`src/rtl/divider_seq_pkg.sv`:
```
// Shared types and default widths for the divider sequencer.
package divider_seq_pkg;

    // Sequencer states; busy is simply "not IDLE".
    typedef enum logic [1:0] {
        IDLE = 2'b00,
        LOAD = 2'b01,
        RUN  = 2'b11,
        DONE = 2'b10
    } seq_state_t;

    localparam int DEF_N_ENTRIES = 4;
    localparam int DEF_DIV_W     = 8;
    localparam int DEF_REP_W     = 4;

endpackage

```
`src/rtl/divider_sequencer_period_counter.sv`:
```
// Free-running period counter: counts 0..div-1 while enabled and flags the
// last count of each period as terminal.
module period_counter #(
    parameter int DIV_W = 8
) (
    input  logic             clk,
    input  logic             rst_n,
    input  logic             clr,
    input  logic             en,
    input  logic [DIV_W-1:0] div,
    output logic             terminal
);

    logic [DIV_W-1:0] cnt;

    // div is never 0 while enabled, so div-1 cannot underflow in use and
    // cnt never exceeds div-1 (no overflow).
    assign terminal = en && (cnt == div - DIV_W'(1));

    // Count up while enabled, wrap to 0 on terminal, hold 0 when cleared.
    always_ff @(posedge clk or negedge rst_n) begin
        if (!rst_n) begin
            cnt <= '0;
        end else if (clr) begin
            cnt <= '0;
        end else if (en) begin
            cnt <= terminal ? '0 : cnt + DIV_W'(1);
        end
    end

endmodule

```
`src/rtl/divider_sequencer.sv`:
```
// Table-driven pulse sequencer: walks N_ENTRIES {div, rep} entries, emitting
// rep one-cycle pulses spaced div cycles apart for each non-empty entry.
module divider_sequencer
    import divider_seq_pkg::*;
#(
    parameter int N_ENTRIES = DEF_N_ENTRIES,
    parameter int DIV_W     = DEF_DIV_W,
    parameter int REP_W     = DEF_REP_W,
    localparam int IDX_W    = $clog2(N_ENTRIES)
) (
    input  logic             clk,
    input  logic             rst_n,
    input  logic             cfg_we,
    input  logic [IDX_W-1:0] cfg_addr,
    input  logic [DIV_W-1:0] cfg_div,
    input  logic [REP_W-1:0] cfg_rep,
    input  logic             start,
    input  logic             abort,
    output logic             out,
    output logic             busy,
    output logic             done,
    output logic             cfg_rejected
);

    seq_state_t       state_q, state_d;
    logic [IDX_W-1:0] idx_q;
    logic [REP_W-1:0] rep_left_q;
    logic [DIV_W-1:0] tbl_div [N_ENTRIES];
    logic [REP_W-1:0] tbl_rep [N_ENTRIES];

    logic [DIV_W-1:0] cur_div;
    logic [REP_W-1:0] cur_rep;
    logic             entry_skip;
    logic             is_last;
    logic             term;
    logic             run_en;

    assign cur_div    = tbl_div[idx_q];
    assign cur_rep    = tbl_rep[idx_q];
    assign entry_skip = (cur_div == '0) || (cur_rep == '0);
    assign is_last    = (idx_q == IDX_W'(N_ENTRIES - 1));
    assign busy       = (state_q != IDLE);
    // Gating with abort keeps a terminal on the abort cycle from producing out.
    assign run_en     = (state_q == RUN) && !abort;

    period_counter #(.DIV_W(DIV_W)) u_period (
        .clk      (clk),
        .rst_n    (rst_n),
        .clr      (!run_en),
        .en       (run_en),
        .div      (cur_div),
        .terminal (term)
    );

    // State register.
    always_ff @(posedge clk or negedge rst_n) begin
        if (!rst_n) state_q <= IDLE;
        else        state_q <= state_d;
    end

    // Next-state logic; abort overrides everything once the block is busy.
    always_comb begin
        state_d = state_q;
        case (state_q)
            IDLE: if (start && !abort) state_d = LOAD;
            LOAD: begin
                if (!entry_skip)  state_d = RUN;
                else if (is_last) state_d = DONE;
                else              state_d = LOAD;
            end
            RUN: begin
                if (term && rep_left_q == REP_W'(1))
                    state_d = is_last ? DONE : LOAD;
            end
            DONE:    state_d = IDLE;
            default: state_d = IDLE;
        endcase
        if (abort && state_q != IDLE) state_d = IDLE;
    end

    // Entry index, remaining repeats and registered outputs.
    always_ff @(posedge clk or negedge rst_n) begin
        if (!rst_n) begin
            idx_q        <= '0;
            rep_left_q   <= '0;
            out          <= 1'b0;
            done         <= 1'b0;
            cfg_rejected <= 1'b0;
        end else begin
            out          <= term;
            done         <= (state_d == DONE);
            cfg_rejected <= cfg_we && busy;
            if (!abort) begin
                case (state_q)
                    IDLE: if (start) idx_q <= '0;
                    LOAD: begin
                        if (entry_skip) idx_q      <= idx_q + IDX_W'(1);
                        else            rep_left_q <= cur_rep;
                    end
                    RUN: begin
                        if (term) begin
                            rep_left_q <= rep_left_q - REP_W'(1);
                            if (rep_left_q == REP_W'(1)) idx_q <= idx_q + IDX_W'(1);
                        end
                    end
                    default: ;
                endcase
            end
        end
    end

    // Sequence table: writable only while idle, cleared to empty on reset.
    always_ff @(posedge clk or negedge rst_n) begin
        if (!rst_n) begin
            for (int i = 0; i < N_ENTRIES; i++) begin
                tbl_div[i] <= '0;
                tbl_rep[i] <= '0;
            end
        end else if (cfg_we && state_q == IDLE) begin
            tbl_div[cfg_addr] <= cfg_div;
            tbl_rep[cfg_addr] <= cfg_rep;
        end
    end

endmodule
```
`config.mk`:
```
export PLATFORM = asap7
export DESIGN_NAME = divider_sequencer
export DESIGN_NICKNAME = d
export VERILOG_FILES = /design/src/rtl/divider_seq_pkg.sv /design/src/rtl/divider_sequencer_period_counter.sv /design/src/rtl/divider_sequencer.sv
export SDC_FILE = /design/constraint.sdc
export NUM_CORES = 1
export LEC_CHECK = 0
export ABC_AREA = 1
export BUFFER_PORTS_ARGS = -buffer_cell BUFx2_ASAP7_75t_R
export CAP_MARGIN = 40
export CORE_ASPECT_RATIO = 1.4
export CORE_UTILIZATION = 50
export CORNER = BC
export CTS_CLUSTER_DIAMETER = 8
export CTS_CLUSTER_SIZE = 30
export DETAILED_ROUTE_END_ITERATION = 7
export PLACE_DENSITY = 0.69
export RECOVER_POWER = 50
export SLEW_MARGIN = 40
export SYNTH_ARGS = -nofsm -noshare
export SYNTH_HDL_FRONTEND = slang
export SYNTH_HIERARCHICAL = 1
export SYNTH_MINIMUM_KEEP_SIZE = 0
export SYNTH_SLANG_ARGS = --single-unit
export TNS_END_PERCENT = 5
```
`constraint.sdc`:
```
# times in ps, capacitances in fF
create_clock -name clk -period 703 [get_ports clk]
set_input_delay 35.15 -clock clk [delete_from_list [all_inputs] [get_ports clk]]
set_output_delay 35.15 -clock clk [all_outputs]
set_load 10 [all_outputs]
```
==> results_dict.tcl, run 1 <==
set metrics [dict create \
    crit_slowest_cell "BUFx3" \
    hold_end "tbl_rep[15]" \
    arrival_ps 458 \
    grt_pass1_wl_mm 2.10 \
    synth_comb_area_leader "simple AND/OR/NAND/NOR gates" \
    vias_per_cell 5.96 \
    worst-r2r-cell-count 17 \
    synth-seq-cells 67 \
    wl_mm 1.23 \
    setup_viol 0 \
    io_buffers 22 \
    worstSetupStartpointType "flip-flop" \
    grt_pass1_vias 4673 \
    r2r-start "idx_q[1]" \
    die_h_um 16.6 \
    fmax_mhz 2350 \
    post-cts-setup-buffers 0 \
    diodes 0 \
    ys_seq_area_share_pct 33.2 \
    yosys.area_share.xor_xnor_pct 1.08 \
    power.total_mw 1.09 \
    grt_max_degree 60 \
    p_per_area_nw_per_um2 13300 \
    drc 0 \
    dp.cells 778 \
    tightest_slew_ps 166 \
    cp_common_cell "NAND2x1" \
    ys_warn_count 33 \
    syn_area_per_cell_um2 0.125 \
    grt.total_usage_pct 7.69 \
    h-tree-depth 3 \
    cts_buffer_depth 2 \
    fp-row-count 53 \
    fin_crit_sh_pct 60.6 \
    cpLargestDelayFamily "simple AND/OR/NAND/NOR gates" \
    area_growth_pct 7.44 \
    netlist_area_um2 76.6 \
    critPathBufInv 3 \
    power.leakage_nw 40.2 \
    layout_common_cells "NOR2x1, INVx1, NAND2x1" \
    ant_nets 0 \
    r2r-end "rep_left_q[1]" \
    reg2reg_slack_ps 277 \
    clkTransAtPathRegs_ps 17 \
    synthAdderAreaFrac_pct 0 \
    cap_viol_max_count 0 \
    maxSlewViolCount 0 \
    grt-ovfl-total 0 \
    peakVddDrop_mv 5.35 \
    max_slew_margin_pct 48.1 \
    start_util_pct 51.4 \
    cp-end-kind "flip-flop" \
    clock_latency_ps 47 \
    hold_class "primary input to flip-flop" \
    synth-simple-area-share_pct 36.0 \
    drt_iter0_markers 60 \
    numCtsBuffers 9 \
    crit_type "flip-flop to flip-flop" \
    final_nets 705 \
    final_common_cell "NOR2x1" \
    post-route-min-period_ps 426 \
    path_cells "BUFx3, INVx5, OAI21x1, NAND2x1, NOR2x2, NAND2x2, NOR2x1, AOI21x1, NAND2x1, NAND2x2, NAND3x2, NOR2x1, INVx1, AO21x1, AOI21x1, NAND2x1, NAND2x1" \
    dr.pass1.iters 3 \
    worstHoldPathCells 2 \
    finalHoldViolations 0 \
    slowest_delay_ps 48 \
    die_width_um 12.5 \
    min_from "cfg_rep[3]" \
    skew_ps 3.54 \
    synthCells 612 \
    final_cells 794 \
    root_buffer "BUFx4" \
    synth_compound_area_share_pct 19.3 \
    clkSinkCount 67 \
    hpwlAfterDp_um 945 \
    dieArea_um2 207 \
    vias 4732 \
    synth_cell_types 32 \
    core-area_um2 149 \
    tritoncts "built" \
    wl_per_cell_um 1.55 \
    status "finished clean" \
    drive_gt1_share_pct 14.4 \
    rsz0062_at_grt "no" \
    cts_hold_buf 3 \
    gp_congestion 0.521 \
    setup_tns_ps 0 \
    ioPinCount 23 \
    cts_resized 0 \
    crit_fanout 33 \
    worstPathRequired_ps 736 \
]
## through the flow
stage	worst slack, ps	utilization (%)	hold slack (ps)	area [µm²]
after global routing	255	55.2	0.150	82.3
after CTS	280	55.4	2.48	82.6
final	277	55.2	3.67	82.3
after global placement	286	53.9	48.8	80.4
after floorplan	352	-	18.2	79.4
after detailed placement	282	54.1	44.7	80.7
## how the worst max path moves through the flow
stage | endpoint | startpoint | cells after the start
after floorplan | rep_left_q[0] | idx_q[0] | 16
after global placement | rep_left_q[2] | idx_q[1] | 17
after detailed placement | rep_left_q[3] | idx_q[1] | 17
after CTS | rep_left_q[1] | idx_q[1] | 17
after global routing | rep_left_q[2] | idx_q[0] | 18
final | rep_left_q[1] | idx_q[1] | 17
## where the power goes
group	leakage [nW]	switching [mW]	internal, mW
sequential	7.62	0.0720	0.226
combinational	31.3	0.426	0.266
clock	1.30	0.0495	0.0539
## per-layer routing
metal	wire length, µm	vias up	global-route usage (%)
M1	-	1967	-
M2	482	2610	17.4
M3	658	136	16.5
M4	69	19	1.77
M5	18	0	1.74
M6	0	0	0
M7	0	-	0
## cells in the mapped netlist, drive strengths merged
master	instances	area, µm²
TIEHI	2	0.0875
AND2	17	1.49
XNOR2	1	0.160
OA21	3	0.306
NAND3	7	1.39
INV	85	3.99
NOR2	148	13.4
OR4	3	0.306
NAND2	91	9.13
OAI21	56	6.53
NOR3	3	0.612
AOI22	1	0.146
XOR2	4	0.671
DFFASRHQN	67	25.4
BUF	30	3.97
AO21	54	4.72
OAI22	1	0.146
AOI21	25	2.92
AND3	14	1.22
## kinds of logic after synthesis
logic type             after synthesis
XOR/XNOR                             5
flip-flops                          67
AND/OR/NAND/NOR                    283
other                                2
AO/OA/AOI/OAI                      140
buffers and inverters              115
## state kept, by name, indices dropped and copies added, names as in the netlist
register and cells:
cfg_rejected 1, done 1, idx_q 2, out 1, rep_left_q 4, state_q 2, tbl_div 32, tbl_rep 16
u_period/cnt 8
## layout make-up
cell class | instances | area [µm²]
inverters | 85 | 3.99
flip-flops and latches | 67 | 25.4
repair buffers | 28 | 2.13
clock buffers | 12 | 1.50
well taps | 106 | 3.09
tie cells | 67 | 2.93
multi-input cells | 428 | 43.2
clock inverters | 1 | 0.102
fillers | 824 | 66.8
Power figures use the tool's default switching activity.
==> run 2, diff against run 1 <==
==> constraint.sdc (replaced) <==
# times in ps, capacitances in fF
create_clock -name clk -period 440 [get_ports clk]
set_input_delay 22 -clock clk [delete_from_list [all_inputs] [get_ports clk]]
set_output_delay 22 -clock clk [all_outputs]
set_load 10 [all_outputs]
==> run 2 against run 1 <==
Worst hold slack got worse by 2.4 ps; count of clock-buffer cells in the layout rose by 2; setup slack lost 250 ps; total power increased by 62%; cell count up 3.8%; clock power is 78% higher.
==> results_dict.tcl, run 2 (synthesized netlist as in run 1, its figures left out) <==
set metrics [dict create \
    post-cts-setup-buffers 0 \
    top_regs "tbl_div (32), tbl_rep (16), u_period/cnt (8)" \
    die_h_um 16.6 \
    setup_viol 0 \
    worstSetupStartpointType "flip-flop" \
    r2r-start "idx_q[0]" \
    worst-r2r-cell-count 17 \
    dr.pass1.iters 3 \
    arrival_ps 449 \
    diodes 0 \
    setup_tns_ps 0 \
    maxSlewViolCount 0 \
    dieArea_um2 207 \
    area_growth_pct 10.9 \
    final_common_cell "NOR2x1" \
    cts_hold_buf 22 \
    route.m4.wl_um 79 \
    drive_gt1_share_pct 18.0 \
    vias_per_cell 5.93 \
    crit_fanout 45 \
    wl_per_cell_um 1.54 \
    vias 4890 \
    grt-ovfl-total 0 \
    drc 0 \
    post-route-min-period_ps 414 \
    grt_max_degree 46 \
    h-tree-depth 3 \
    largest-register "tbl_div" \
    grt_pass1_wl_mm 2.14 \
    wl_m3_um 680 \
    final_nets 732 \
    hpwlAfterDp_um 947 \
    layout_common_cells "NOR2x1, INVx1, NAND2x1" \
    grt.total_usage_pct 7.90 \
    drt-m2-wl_um 485 \
    wl_mm 1.27 \
    worstPathRequired_ps 475 \
    core-area_um2 149 \
    root_buffer "BUFx4" \
    cts_resized 0 \
    ioPinCount 23 \
    skew_ps 3.09 \
    hold_class "primary input to flip-flop" \
    cap_viol_max_count 0 \
    fin_crit_sh_pct 94.2 \
    reg2reg_slack_ps 26 \
    rsz0062_at_grt "no" \
    hold_end "tbl_div[3]" \
    fp-row-count 53 \
    io_buffers 22 \
    peakVddDrop_mv 7.16 \
    min_from "cfg_div[3]" \
    tightest_slew_ps 166 \
    finalHoldViolations 0 \
    worstHoldPathCells 3 \
    crit_type "flip-flop to flip-flop" \
    fmax_mhz 2410 \
    clock_latency_ps 47 \
    ant_nets 0 \
    start_util_pct 51.4 \
    largest_register_ffs 32 \
    hold_ws_ps 1.31 \
    grt_pass1_vias 4728 \
    numCtsBuffers 9 \
    dr.max_layer_used "M5" \
    tritoncts "built" \
    cp-end-kind "flip-flop" \
    r2r-end "rep_left_q[0]" \
    clkTransAtPathRegs_ps 18 \
    drt_iter0_markers 27 \
    p_per_area_nw_per_um2 20800 \
    max_slew_margin_pct 48.2 \
    cts_buffer_depth 2 \
    power.leakage_nw 42.4 \
    gp_congestion 0.532 \
    die_width_um 12.5 \
    status "finished clean" \
    clkSinkCount 67 \
]
## run 2: changes by cell type in the layout (fill, tap and decap cells not counted)
cell	before	now
INVx4	0	1
BUFx12	1	2
BUFx2	26	50
BUFx6f	1	6
BUFx8	2	1
## run 2: final cells by class
| class | count | area [µm²] |
|---|---|---|
| tie | 67 | 2.93 |
| multi-input combinational | 428 | 43.2 |
| inverter | 85 | 3.99 |
| fill | 825 | 64.2 |
| timing repair buffer | 55 | 4.46 |
| sequential | 67 | 25.4 |
| clock buffer | 14 | 1.71 |
| tap | 106 | 3.09 |
| clock inverter | 2 | 0.190 |
## run 2: layer usage
layer / vias up / global-route usage [%]
M1: 2022 / -
M2: 2692 / 17.8
M3: 160 / 17.0
M4: 16 / 1.65
M5: 0 / 1.80
M6: 0 / 0
M7: - / 0
## run 2: where the power goes
group          leakage [nW]  internal (mW)  switching [mW]
Combinational          33.2          0.425           0.683
Clock                  1.53         0.0983          0.0849
Sequential             7.62          0.360           0.115
Total                  42.4          0.884           0.883
## run 2: through the flow
stage | total power, mW | area [µm²] | worst slack [ps] | std cells | util (%)
after detailed placement | 1.59 | 80.9 | 39.8 | 779 | 54.2
after CTS | 1.77 | 84.4 | 37.9 | 817 | 56.6
final | 1.77 | 84.9 | 25.6 | 824 | 56.9
after floorplan | 1.56 | 79.4 | 88.5 | 677 | -
after global routing | 1.84 | 84.9 | 11.6 | 824 | 56.9
after global placement | 1.57 | 80.6 | 43.6 | 778 | 54.0
## run 2: worst max-delay path, stage by stage, from the launching register on
cell and delay, ps:
DFFASRHQNx1 64, BUFx6f 31, NOR2x1 23, OAI21x1 13, NAND2x2 23, NOR2x2 20, NAND2x2 20, NOR2x1 13
AOI21x1 11, NAND2x1 11, NAND2x2 11, NAND3x2 18, NOR2x1 17, INVx1 13, AO21x1 31, AOI21x1 28
NAND2x1 11, NAND2x1 10
## run 2: how the worst max path moves through the flow
| stage | from | endpoint | slack [ps] | cells after the start |
|---|---|---|---|---|
| 3_3_place_gp | idx_q[0] | rep_left_q[3] | 44 | 17 |
| 3_5_place_dp | idx_q[0] | rep_left_q[2] | 40 | 17 |
| 2_1_floorplan | idx_q[0] | rep_left_q[0] | 89 | 16 |
| 6_report | idx_q[0] | rep_left_q[0] | 26 | 17 |
| 4_1_cts | idx_q[0] | rep_left_q[2] | 38 | 17 |
| 5_1_grt | idx_q[0] | rep_left_q[0] | 12 | 17 |
==> run 3, diff against run 2 <==
--- a/config.mk
+++ b/config.mk
@@ -9,12 +9,12 @@
 export BUFFER_PORTS_ARGS = -buffer_cell BUFx2_ASAP7_75t_R
 export CAP_MARGIN = 40
 export CORE_ASPECT_RATIO = 1.4
-export CORE_UTILIZATION = 50
+export CORE_UTILIZATION = 57
 export CORNER = BC
 export CTS_CLUSTER_DIAMETER = 8
 export CTS_CLUSTER_SIZE = 30
 export DETAILED_ROUTE_END_ITERATION = 7
-export PLACE_DENSITY = 0.69
+export PLACE_DENSITY = 0.77
 export RECOVER_POWER = 50
 export SLEW_MARGIN = 40
 export SYNTH_ARGS = -nofsm -noshare
==> run 3 against run 2 <==
Setup slack improved by 6.8 ps; worst hold slack got worse by 0.25 ps; clock skew increased by 0.46 ps; sequential share of layout area increased by 0.072 points; fmax increased by 1.7%; critical path depth did not move.
==> results_dict.tcl, run 3 (synthesized netlist as in run 1, its figures left out) <==
set metrics [dict create \
    grt-ovfl-total 0 \
    finalHoldViolations 0 \
    tightest_slew_ps 168 \
    layout_common_cells "NOR2x1, INVx1, NAND2x1" \
    final_common_cell "NOR2x1" \
    wl_m3_um 680 \
    grt_pass1_vias 4655 \
    critPathBufInv 2 \
    top_regs "tbl_div (32), tbl_rep (16), u_period/cnt (8)" \
    route.m4.wl_um 79 \
    place_ws_ps 44.4 \
    dieArea_um2 185 \
    largest-register "tbl_div" \
    post-route-min-period_ps 408 \
    clkSinkCount 67 \
    drive_gt1_share_pct 18.3 \
    grt_pass1_wl_mm 2.13 \
    ioPinCount 23 \
    core-area_um2 131 \
    ant_nets 0 \
    p_per_area_nw_per_um2 20700 \
    setup_viol 0 \
    min_from "cfg_div[0]" \
    gp_congestion 0.539 \
    start_util_pct 58.4 \
    wl_per_cell_um 1.50 \
    crit_slowest_cell "DFFASRHQNx1" \
    r2r-start "idx_q[0]" \
    fmax_mhz 2450 \
    rsz0062_at_grt "no" \
    setup_tns_ps 0 \
    max_slew_margin_pct 47.6 \
    use_m3_pct 19.2 \
    cap_viol_max_count 0 \
    vias_per_cell 6.00 \
    fin_crit_sh_pct 92.6 \
    hold_ws_ps 1.07 \
    dr.pass1.iters 2 \
    power.total_mw 1.76 \
    fp-row-count 50 \
    slowest_delay_ps 64 \
    path_cells "BUFx6f, NOR2x1, OAI21x1, NAND2x2, NOR2x2, NAND2x2, NOR2x1, AOI21x1, NAND2x1, NAND2x2, NAND3x2, NOR2x1, INVx1, AO21x1, AOI21x1, NAND2x1, NAND2x1" \
    crit_type "flip-flop to flip-flop" \
    cts_buffer_depth 2 \
    arrival_ps 442 \
    crit_start "idx_q[0]" \
    skew_ps 3.55 \
    cp-end-kind "flip-flop" \
    grtUsagem2_pct 19.7 \
    busiest_layer "M2" \
    io_buffers 22 \
    cts_resized 0 \
    h-tree-depth 3 \
    power.leakage_nw 41.8 \
    fin_ws_ps 32.4 \
    status "finished clean" \
    wl_mm 1.24 \
    die_width_um 11.8 \
    area_growth_pct 10.6 \
    drt-m2-wl_um 460 \
    clock_latency_ps 48 \
    grt.total_usage_pct 8.77 \
    final_cells 821 \
    clkTransAtPathRegs_ps 19 \
    numCtsBuffers 9 \
    die_h_um 15.7 \
    worstPathRequired_ps 474 \
    cpLargestDelayFamily "simple AND/OR/NAND/NOR gates" \
    dp.cells 773 \
    crit_fanout 40 \
    final_nets 735 \
    grt_use_m4_pct 1.80 \
    drc 0 \
    tritoncts "built" \
    root_buffer "BUFx4" \
    peakVddDrop_mv 5.96 \
    maxSlewViolCount 0 \
    vias 4924 \
    worstSetupStartpointType "flip-flop" \
    largest_register_ffs 32 \
    hold_class "primary input to flip-flop" \
    grt_max_degree 41 \
    hpwlAfterDp_um 925 \
    diodes 0 \
    drt_iter0_markers 80 \
]
run 3: cell count changes in the layout (fill, tap and decap cells not counted), sizes merged:
cell / delta
BUF: -1
INV: +3
CKINVDC: +1
run 3: cell type report:
cell class | instances | area (µm²)
inverters | 85 | 3.99
tie cells | 67 | 2.93
well taps | 100 | 2.92
clock inverters | 6 | 0.787
clock buffers | 10 | 1.15
flip-flops and latches | 67 | 25.4
multi-input cells | 428 | 43.2
fillers | 726 | 46.5
repair buffers | 58 | 4.39
run 3: what timing repair did:
item | 4_1_cts | 5_1_grt
hold buffers | 27 | 5
setup buffers | 0 | 0
endpoints found under the hold margin | 81 | 13
run 3: report_power, final:
part | switching [mW] | total, mW | internal, mW
clock network | 0.0982 | 0.173 | 0.0743
logic | 0.681 | 1.11 | 0.425
registers | 0.118 | 0.478 | 0.360
total | 0.897 | 1.76 | 0.859
run 3: path summary, 6_finish.rpt:
kind                       depth (start not counted)         endpoint  slack, ps
max                                               17    rep_left_q[3]         32
min                                                3       tbl_div[8]          1
max reg2reg                                       17    rep_left_q[3]         32
min reg2reg                                        3    rep_left_q[2]         51
max in group asynchronous                          4      tbl_rep[11]        379
min in group asynchronous                          4  u_period/cnt[4]         18
run 3: stage by stage:
step / util (%) / instance area, µm²
floorplan: - / 79.4
global placement: 61.3 / 80.4
detailed placement: 61.5 / 80.7
CTS: 64.5 / 84.6
global route: 64.6 / 84.7
finish: 64.6 / 84.7
run 3: metal layers:
layer | part of all wire, % | vias up
M7 | 0 | -
M6 | 0 | 0
M5 | 1.2 | 0
M4 | 6.4 | 16
M3 | 55 | 175
M2 | 37 | 2705
M1 | - | 2028
run 3: worst register-to-register path, stage by stage (launching register included):
cell         delay (ps)
DFFASRHQNx1          64
BUFx6f               31
NOR2x1               45
OAI21x1              13
NAND2x2              23
NOR2x2               21
NAND2x2              21
NOR2x1               14
AOI21x1              11
NAND2x1              11
NAND2x2              12
NAND3x2              18
NOR2x1               19
INVx1                13
AO21x1               31
AOI21x1              28
NAND2x1              11
NAND2x1              11
